### config.mk
export PLATFORM = ihp-sg13g2
export DESIGN_NAME = apb_timer_ctrl
export DESIGN_NICKNAME = d
export VERILOG_FILES = /design/src/rtl/apb_timer_pkg.sv /design/src/rtl/apb_timer_regfile.sv /design/src/rtl/apb_timer_ctrl.sv
export SDC_FILE = /design/constraint.sdc
export NUM_CORES = 1
export LEC_CHECK = 0
export BUFFER_PORTS_ARGS = -buffer_cell sg13g2_buf_1
export CORE_ASPECT_RATIO = 1.75
export CORE_MARGIN = 24
export CORE_UTILIZATION = 46
export DETAILED_ROUTE_END_ITERATION = 10
export PLACE_DENSITY_LB_ADDON = 0.3
export SLEW_MARGIN = 20
export SYNTH_ARGS = -nofsm -noshare
export SYNTH_HDL_FRONTEND = slang
export SYNTH_SLANG_ARGS = --single-unit
### constraint.sdc
create_clock -name clk -period 1.15 [get_ports clk]
set_clock_uncertainty 0.1 [all_clocks]
set_input_delay 0 -clock clk [delete_from_list [all_inputs] [get_ports clk]]
set_output_delay 0 -clock clk [all_outputs]
set_load 0.05 [all_outputs]
### src/rtl/apb_timer_pkg.sv
// apb_timer_pkg
//   Shared definitions for the APB timer controller: register offsets,
//   CTRL/STATUS bit positions, the sequencing FSM encoding and the
//   saturating expiry-counter helper.
package apb_timer_pkg;

  // Word-aligned register offsets (byte addresses)
  localparam logic [31:0] OFF_CTRL   = 32'h0;
  localparam logic [31:0] OFF_LOAD   = 32'h4;
  localparam logic [31:0] OFF_COUNT  = 32'h8;
  localparam logic [31:0] OFF_STATUS = 32'hC;

  // CTRL bit positions
  localparam int CTRL_EN_BIT       = 0;
  localparam int CTRL_PERIODIC_BIT = 1;
  localparam int CTRL_IRQ_EN_BIT   = 2;

  // STATUS bit positions
  localparam int STAT_DONE_BIT    = 0;
  localparam int STAT_EXP_LSB     = 8;
  localparam int STAT_EXP_CLR_BIT = 31;

  // Expiry counter width and saturation value
  localparam int               EXP_W       = 8;
  localparam logic [EXP_W-1:0] EXP_CNT_MAX = 8'hFF;

  typedef enum logic [1:0] {
    ST_IDLE   = 2'd0,
    ST_ARM    = 2'd1,
    ST_RUN    = 2'd2,
    ST_RELOAD = 2'd3
  } tmr_state_e;

  // Clear is applied first so that a clear and an expiry on the same edge
  // leave the count at one; the increment sticks at the saturation value.
  function automatic logic [EXP_W-1:0] exp_cnt_next(input logic [EXP_W-1:0] cur,
                                                    input logic             clr,
                                                    input logic             inc);
    logic [EXP_W-1:0] base;
    base = clr ? '0 : cur;
    if (inc && (base != EXP_CNT_MAX)) begin
      base = base + 8'd1;
    end
    return base;
  endfunction

endpackage

### src/rtl/apb_timer_regfile.sv
// apb_timer_regfile
//   APB3 slave decode and register storage for the timer controller.
//   Ports:
//     clk, reset (async, active-low)
//     psel/penable/pwrite/paddr/pwdata  - APB3 request
//     prdata/pready/pslverr             - APB3 response (prdata/pslverr registered
//                                         at the setup-phase edge)
//     cnt_count                         - live counter value, mirrored by COUNT
//     set_done/inc_exp/clr_en           - status updates from the sequencing FSM
//     ctrl_periodic/ctrl_irq_en         - CTRL fields
//     load_val                          - LOAD register
//     done                              - STATUS.DONE
//     wr_en_set/wr_en_clr               - a CTRL write committing this edge with EN=1 / EN=0
module apb_timer_regfile #(
  parameter int ADDR_W = 4,
  parameter int CNT_W  = 16
) (
  input  logic              clk,
  input  logic              reset,
  input  logic              psel,
  input  logic              penable,
  input  logic              pwrite,
  input  logic [ADDR_W-1:0] paddr,
  input  logic [31:0]       pwdata,
  output logic [31:0]       prdata,
  output logic              pready,
  output logic              pslverr,
  input  logic [CNT_W-1:0]  cnt_count,
  input  logic              set_done,
  input  logic              inc_exp,
  input  logic              clr_en,
  output logic              ctrl_periodic,
  output logic              ctrl_irq_en,
  output logic [CNT_W-1:0]  load_val,
  output logic              done,
  output logic              wr_en_set,
  output logic              wr_en_clr
);
  import apb_timer_pkg::*;

  logic [31:0]      addr32;
  logic             setup_ph;
  logic             access_ph;
  logic             addr_err;
  logic             wr_err;
  logic             wr_ok;
  logic             wr_ctrl;
  logic             wr_load;
  logic             wr_status;
  logic [31:0]      rdata;

  logic             ctrl_en_q, ctrl_en_d;
  logic             ctrl_per_q, ctrl_per_d;
  logic             ctrl_irq_q, ctrl_irq_d;
  logic [CNT_W-1:0] load_q, load_d;
  logic             done_q, done_d;
  logic [EXP_W-1:0] exp_q, exp_d;
  logic [31:0]      prdata_q, prdata_d;
  logic             pslverr_q, pslverr_d;

  // Only a handful of write-data bits are meaningful
  logic unused_pwdata;
  assign unused_pwdata = ^pwdata;

  always_comb begin
    addr32    = 32'(paddr);
    setup_ph  = psel && !penable;
    access_ph = psel && penable;
    addr_err  = (addr32[1:0] != 2'b00) || (addr32 > OFF_STATUS);
    wr_err    = addr_err || (addr32 == OFF_COUNT);
    wr_ok     = access_ph && pwrite && !wr_err;
    wr_ctrl   = wr_ok && (addr32 == OFF_CTRL);
    wr_load   = wr_ok && (addr32 == OFF_LOAD);
    wr_status = wr_ok && (addr32 == OFF_STATUS);

    wr_en_set = wr_ctrl && pwdata[CTRL_EN_BIT];
    wr_en_clr = wr_ctrl && !pwdata[CTRL_EN_BIT];

    ctrl_en_d  = ctrl_en_q;
    ctrl_per_d = ctrl_per_q;
    ctrl_irq_d = ctrl_irq_q;
    if (wr_ctrl) begin
      ctrl_en_d  = pwdata[CTRL_EN_BIT];
      ctrl_per_d = pwdata[CTRL_PERIODIC_BIT];
      ctrl_irq_d = pwdata[CTRL_IRQ_EN_BIT];
    end
    // FSM-driven clear (one-shot expiry or zero LOAD) overrides the write
    if (clr_en) begin
      ctrl_en_d = 1'b0;
    end

    load_d = load_q;
    if (wr_load) begin
      load_d = pwdata[CNT_W-1:0];
    end

    // A new expiry wins over a simultaneous write-1-to-clear
    done_d = done_q;
    if (wr_status && pwdata[STAT_DONE_BIT]) begin
      done_d = 1'b0;
    end
    if (set_done) begin
      done_d = 1'b1;
    end

    exp_d = exp_cnt_next(exp_q, wr_status && pwdata[STAT_EXP_CLR_BIT], inc_exp);

    rdata = '0;
    case (addr32)
      OFF_CTRL: begin
        rdata[CTRL_EN_BIT]       = ctrl_en_q;
        rdata[CTRL_PERIODIC_BIT] = ctrl_per_q;
        rdata[CTRL_IRQ_EN_BIT]   = ctrl_irq_q;
      end
      OFF_LOAD:  rdata = 32'(load_q);
      OFF_COUNT: rdata = 32'(cnt_count);
      OFF_STATUS: begin
        rdata[STAT_DONE_BIT]              = done_q;
        rdata[STAT_EXP_LSB +: EXP_W]      = exp_q;
      end
      default: rdata = '0;
    endcase

    // Response is captured at the setup edge so it is stable for the whole
    // access phase, then dropped so it never lingers past the transfer.
    prdata_d  = (setup_ph && !pwrite && !addr_err) ? rdata : '0;
    pslverr_d = setup_ph ? (pwrite ? wr_err : addr_err) : 1'b0;
  end

  always_ff @(posedge clk or negedge reset) begin
    if (!reset) begin
      ctrl_en_q  <= 1'b0;
      ctrl_per_q <= 1'b0;
      ctrl_irq_q <= 1'b0;
      load_q     <= '0;
      done_q     <= 1'b0;
      exp_q      <= '0;
      prdata_q   <= '0;
      pslverr_q  <= 1'b0;
    end else begin
      ctrl_en_q  <= ctrl_en_d;
      ctrl_per_q <= ctrl_per_d;
      ctrl_irq_q <= ctrl_irq_d;
      load_q     <= load_d;
      done_q     <= done_d;
      exp_q      <= exp_d;
      prdata_q   <= prdata_d;
      pslverr_q  <= pslverr_d;
    end
  end

  assign prdata        = prdata_q;
  assign pready        = 1'b1;
  assign pslverr       = pslverr_q;
  assign ctrl_periodic = ctrl_per_q;
  assign ctrl_irq_en   = ctrl_irq_q;
  assign load_val      = load_q;
  assign done          = done_q;

endmodule

### src/rtl/apb_timer_ctrl.sv
// apb_timer_ctrl
//   APB3-programmed sequencer for a down-counter datapath: arms the counter,
//   watches its expiry, optionally auto-reloads and raises a maskable level irq.
//   Ports:
//     clk, reset (async, active-low)
//     psel/penable/pwrite/paddr/pwdata/prdata/pready/pslverr - APB3 slave
//     cnt_en    - counter run enable (high in ARM and RUN)
//     cnt_load  - reload value, captured from LOAD on entry to ARM
//     cnt_count - live counter value (readable through COUNT)
//     cnt_done  - counter expiry, rising-edge detected
//     irq       - DONE & IRQ_EN, registered
module apb_timer_ctrl #(
  parameter int ADDR_W = 4,
  parameter int CNT_W  = 16
) (
  input  logic              clk,
  input  logic              reset,
  input  logic              psel,
  input  logic              penable,
  input  logic              pwrite,
  input  logic [ADDR_W-1:0] paddr,
  input  logic [31:0]       pwdata,
  output logic [31:0]       prdata,
  output logic              pready,
  output logic              pslverr,
  output logic              cnt_en,
  output logic [CNT_W-1:0]  cnt_load,
  input  logic [CNT_W-1:0]  cnt_count,
  input  logic              cnt_done,
  output logic              irq
);
  import apb_timer_pkg::*;

  tmr_state_e       state_q, state_d;
  logic             done_smp_q, done_smp_d;
  logic             done_smp2_q, done_smp2_d;
  logic [CNT_W-1:0] cnt_load_q, cnt_load_d;
  logic             irq_q, irq_d;

  logic             done_rise;
  logic             expire;
  logic             zero_load;
  logic             set_done;
  logic             inc_exp;
  logic             clr_en;

  logic             ctrl_periodic;
  logic             ctrl_irq_en;
  logic [CNT_W-1:0] load_val;
  logic             done_flag;
  logic             wr_en_set;
  logic             wr_en_clr;

  apb_timer_regfile #(
    .ADDR_W (ADDR_W),
    .CNT_W  (CNT_W)
  ) u_regfile (
    .clk           (clk),
    .reset         (reset),
    .psel          (psel),
    .penable       (penable),
    .pwrite        (pwrite),
    .paddr         (paddr),
    .pwdata        (pwdata),
    .prdata        (prdata),
    .pready        (pready),
    .pslverr       (pslverr),
    .cnt_count     (cnt_count),
    .set_done      (set_done),
    .inc_exp       (inc_exp),
    .clr_en        (clr_en),
    .ctrl_periodic (ctrl_periodic),
    .ctrl_irq_en   (ctrl_irq_en),
    .load_val      (load_val),
    .done          (done_flag),
    .wr_en_set     (wr_en_set),
    .wr_en_clr     (wr_en_clr)
  );

  // cnt_done is sampled once and then edge-detected against the previous
  // sample, so the FSM reacts one edge after the expiry is first seen.
  always_comb begin
    done_smp_d  = cnt_done;
    done_smp2_d = done_smp_q;
    done_rise   = done_smp_q && !done_smp2_q;
  end

  // Next-state logic
  always_comb begin
    state_d   = state_q;
    expire    = 1'b0;
    zero_load = 1'b0;
    case (state_q)
      ST_IDLE: begin
        if (wr_en_set) begin
          if (load_val == '0) begin
            zero_load = 1'b1;
          end else begin
            state_d = ST_ARM;
          end
        end
      end
      ST_ARM:    state_d = ST_RUN;
      ST_RUN: begin
        if (done_rise) begin
          expire  = 1'b1;
          state_d = ctrl_periodic ? ST_RELOAD : ST_IDLE;
        end
      end
      ST_RELOAD: state_d = ST_ARM;
      default:   state_d = ST_IDLE;
    endcase
    // Software abort beats everything, including a coincident expiry
    if (wr_en_clr) begin
      state_d = ST_IDLE;
      expire  = 1'b0;
    end
  end

  // Outputs and status side effects
  always_comb begin
    cnt_en     = (state_q == ST_ARM) || (state_q == ST_RUN);
    set_done   = expire || zero_load;
    inc_exp    = expire;
    clr_en     = zero_load || (expire && !ctrl_periodic);
    // ARM lasts exactly one cycle, so state_d == ARM marks ARM entry
    cnt_load_d = (state_d == ST_ARM) ? load_val : cnt_load_q;
    irq_d      = done_flag && ctrl_irq_en;
  end

  // State register
  always_ff @(posedge clk or negedge reset) begin
    if (!reset) begin
      state_q     <= ST_IDLE;
      done_smp_q  <= 1'b0;
      done_smp2_q <= 1'b0;
      cnt_load_q  <= '0;
      irq_q       <= 1'b0;
    end else begin
      state_q     <= state_d;
      done_smp_q  <= done_smp_d;
      done_smp2_q <= done_smp2_d;
      cnt_load_q  <= cnt_load_d;
      irq_q       <= irq_d;
    end
  end

  assign cnt_load = cnt_load_q;
  assign irq      = irq_q;

endmodule

==> flow_metrics.env <==
export IMPL_coreArea_um2=11500
export IMPL_wirelength_um=13100
export IMPL_synth_compound_area_share_pct=5.51
export IMPL_synthFlopType="dfrbpq_1"
export IMPL_p_comb_share_pct=22.1
export IMPL_holdBufCountCts=45
export IMPL_antenna_found_initial=0
export IMPL_final_cell_mix="buf_1, dfrbpq_1, mux2_1"
export IMPL_r2r_setup_slack_ns=-0.19
export IMPL_period_share_pct=117
export IMPL_min_delay_start="paddr[1]"
export IMPL_grtUsagemetal4_pct=0
export IMPL_gp_congestion=0.573
export IMPL_avgSynthCellArea_um2=21.2
export IMPL_grt_ovfl_total=0
export IMPL_r2r_start="u_regfile.load_val[2]"
export IMPL_hpwl_um=10100
export IMPL_yosysTopAreaCellShare_pct=58.9
export IMPL_critical_path_cell_chain="nor4_2, nand4_1, or4_1, nand3b_1, buf_2, mux2_1"
export IMPL_die_x_um=131
export IMPL_clock_fmax_ghz=0.746
export IMPL_rows=37
export IMPL_p_seq_share_pct=44.7
export IMPL_setup_worst_path_start="u_regfile.load_val[2]"
export IMPL_final_fill_count=515
export IMPL_diodes=0
export IMPL_synth_seq_cells=66
export IMPL_ir_drop_uv=10100
export IMPL_switchingPower_mw=2.13
export IMPL_grt_pass1_wl_um=19900
export IMPL_criticalPathCategory="reg2reg"
export IMPL_layout_setup_ws_ns=-0.190
export IMPL_htreeDepth=4
export IMPL_final_common_cell="buf_1"
export IMPL_synth_top_area_cell="dfrbpq_1"
export IMPL_dpl_cell_count=398
export IMPL_cts_tree="done"
export IMPL_crit_path_end_kind="register"
export IMPL_synthesis_instances=259
export IMPL_synth_seq_area_share_pct=58.9
export IMPL_synth_comb_area_leader="multiplexers"
export IMPL_final_max_slew_viol_count=0
export IMPL_grt_use_total_pct=7.43
export IMPL_arrival_ns=1.41
export IMPL_vias=2599
export IMPL_stdcell_count=478
export IMPL_leakage_nw=278
export IMPL_final_nets=523
export IMPL_synthMuxAreaShare_pct=16.9
export IMPL_power_density_nw_per_um2=1080
export IMPL_cts_sinks=66
export IMPL_netlist_area_um2=5490
export IMPL_path_depth=6
export IMPL_globalRoutemetal2Util_pct=20.5
export IMPL_crit_buf_inv=1
export IMPL_synth_xor_area_share_pct=0
export IMPL_hp_class="in2reg"
export IMPL_final_layout_size_suffix_gt1_share_pct=12.3
export IMPL_grt_busiest_layer="Metal2"
export IMPL_worst_path_max_fanout=4
export IMPL_cts_buffers_inserted=17
export IMPL_crit_required_ns=1.22
export IMPL_status="finished, violations left"
export IMPL_clock_latency_ns=0.30
export IMPL_max_cap_violations=0
export IMPL_yosys_cell_types_count=30
export IMPL_setup_violations=25
export IMPL_path_clk_slew_ns=0.03
export IMPL_tap_cell_count=0
export IMPL_drc=0
export IMPL_dieArea_um2=25200
export IMPL_finalPower_mw=8.89
export IMPL_startpoint_type="register"
export IMPL_clockPowerShare_pct=33.2
export IMPL_fanout_violations=1
export IMPL_clock_path_buffers=2
export IMPL_synth_warnings=1
export IMPL_max_slew_margin_rel_pct=89.9
export IMPL_area_growth_pct=49.6
export IMPL_die_y_um=193
export IMPL_rsz0062_at_grt="yes"
export IMPL_hold_slack_ns=-0.125
export IMPL_p_sw_share_pct=24.0
export IMPL_drt_initial_drc_count=155
export IMPL_grt_start_max_net_pins=17
export IMPL_r2r_end="cnt_load[7]"
export IMPL_initial_core_util_pct=47.6
export IMPL_synthSimpleGateAreaFrac_pct=13.1
export IMPL_routedWlPerCell_um=27.5
export IMPL_violations="hold timing, fanout limit, setup timing"
export IMPL_fin_crit_ns=1.34
export IMPL_tightest_slew_ns=0.254
export IMPL_drtPass1Iterations=4
export IMPL_grt_pass1_vias=2728
export IMPL_synthTopCellsByArea="dfrbpq_1, mux2_1, nor2_1"
export IMPL_ant_nets=0
export IMPL_hold_viol_final=2
export IMPL_crit_slowest_cell="or4_1"
export IMPL_via_per_inst=5.44
export IMPL_intPower_mw=6.76
export IMPL_port_buffers=77
export IMPL_rr_worst_depth=6
export IMPL_use_metal3_pct=10.5
export IMPL_max_stage_delay_ns=0.20
export IMPL_crit_family="simple AND/OR/NAND/NOR gates"
export IMPL_io_pins=110
export IMPL_cts_root_buf="buf_8"
export IMPL_endpoint="cnt_load[7]"
-- worst min path at each step --
stage / depth (start not counted) / slack, ns / endpoint
detailed placement: 1 / -0.02 / done_smp2_d
global route: 3 / -0.02 / u_regfile.prdata[0]
floorplan: 0 / -0.07 / done_smp2_d
finish: 3 / -0.13 / u_regfile.prdata[0]
global placement: 1 / -0.02 / done_smp2_d
CTS: 5 / 0.03 / u_regfile.done
-- registers in the layout, summed over array words and instances (netlist names), 2 cells and up --
register,flops
u_regfile.prdata,16
cnt_load,16
u_regfile.exp_q,8
u_regfile.load_val,16
state_q,2
-- metrics by stage --
step,setup TNS [ns],cell area (um2),utilization [%],setup WS (ns)
global route,-5.01,8220,71.2,-0.303
global placement,-2.03,6580,56.9,-0.132
finish,-2.87,8220,71.2,-0.190
detailed placement,-2.90,6580,56.9,-0.176
CTS,-2.89,8210,71.1,-0.187
floorplan,-1.24,5670,-,-0.105
-- what timing repair did --
action,CTS,global route
gates cloned,0,0
setup endpoints to repair,27,37
hold endpoints to repair,52,1
gates resized for setup,6,11
pin swaps,8,13
setup buffers,4,3
-- synthesized netlist by cell type (5+ instances only) --
master,n
nor2_1,26
nand3_1,6
a21oi_1,6
nor4_1,5
mux2_1,49
dfrbpq_1,66
o21ai_1,5
buf_1,25
a22oi_1,15
nand2_1,5
nand4_1,5
nor2b_1,5
and2_1,7
inv_1,5
-- worst register-to-register path: cells and delay by family, from the launching register on --
family                 cells  stage delay, ns
and+or+nand+nor            4            0.63
DFF                        1            0.19
muxes                      1            0.17
buffers and inverters      1            0.13
-- layout make-up --
class                           count  area [um2]  share of cell area, %
Sequential cell                    66        3240                   39.5
Multi-Input combinational cell    157        2020                   24.6
Timing Repair Buffer              201        1970                   23.9
Clock buffer                       18         757                   9.21
Tie cell                           17         123                   1.50
Clock inverter                     14        76.2                  0.927
Inverter                            5        27.2                  0.331
-- power groups by stage --
stage,registers [mW],clock network (mW),logic [mW]
finish,3.98,2.95,1.96
detailed placement,4.01,0,1.82
global placement,4.00,0,1.80
CTS,3.98,2.99,1.95
floorplan,4.43,0,0.857
global route,4.03,3.11,2.10
-- cell families (layout without fill, tap and decap cells) --
kind of cell / Yosys count / count (layout)
AO/OA/AOI/OAI: 29 / 29
buffers and inverters: 34 / 238
flip-flops: 66 / 66
multiplexers: 50 / 50
other: 2 / 17
AND/OR/NAND/NOR: 78 / 78
-- metal layers --
metal | routed length [um] | vias up
Metal3 | 5230 | 51
Metal5 | 0 | -
Metal1 | - | 1381
Metal2 | 7520 | 1167
Metal4 | 373 | 0
Power figures use the tool's default switching activity.
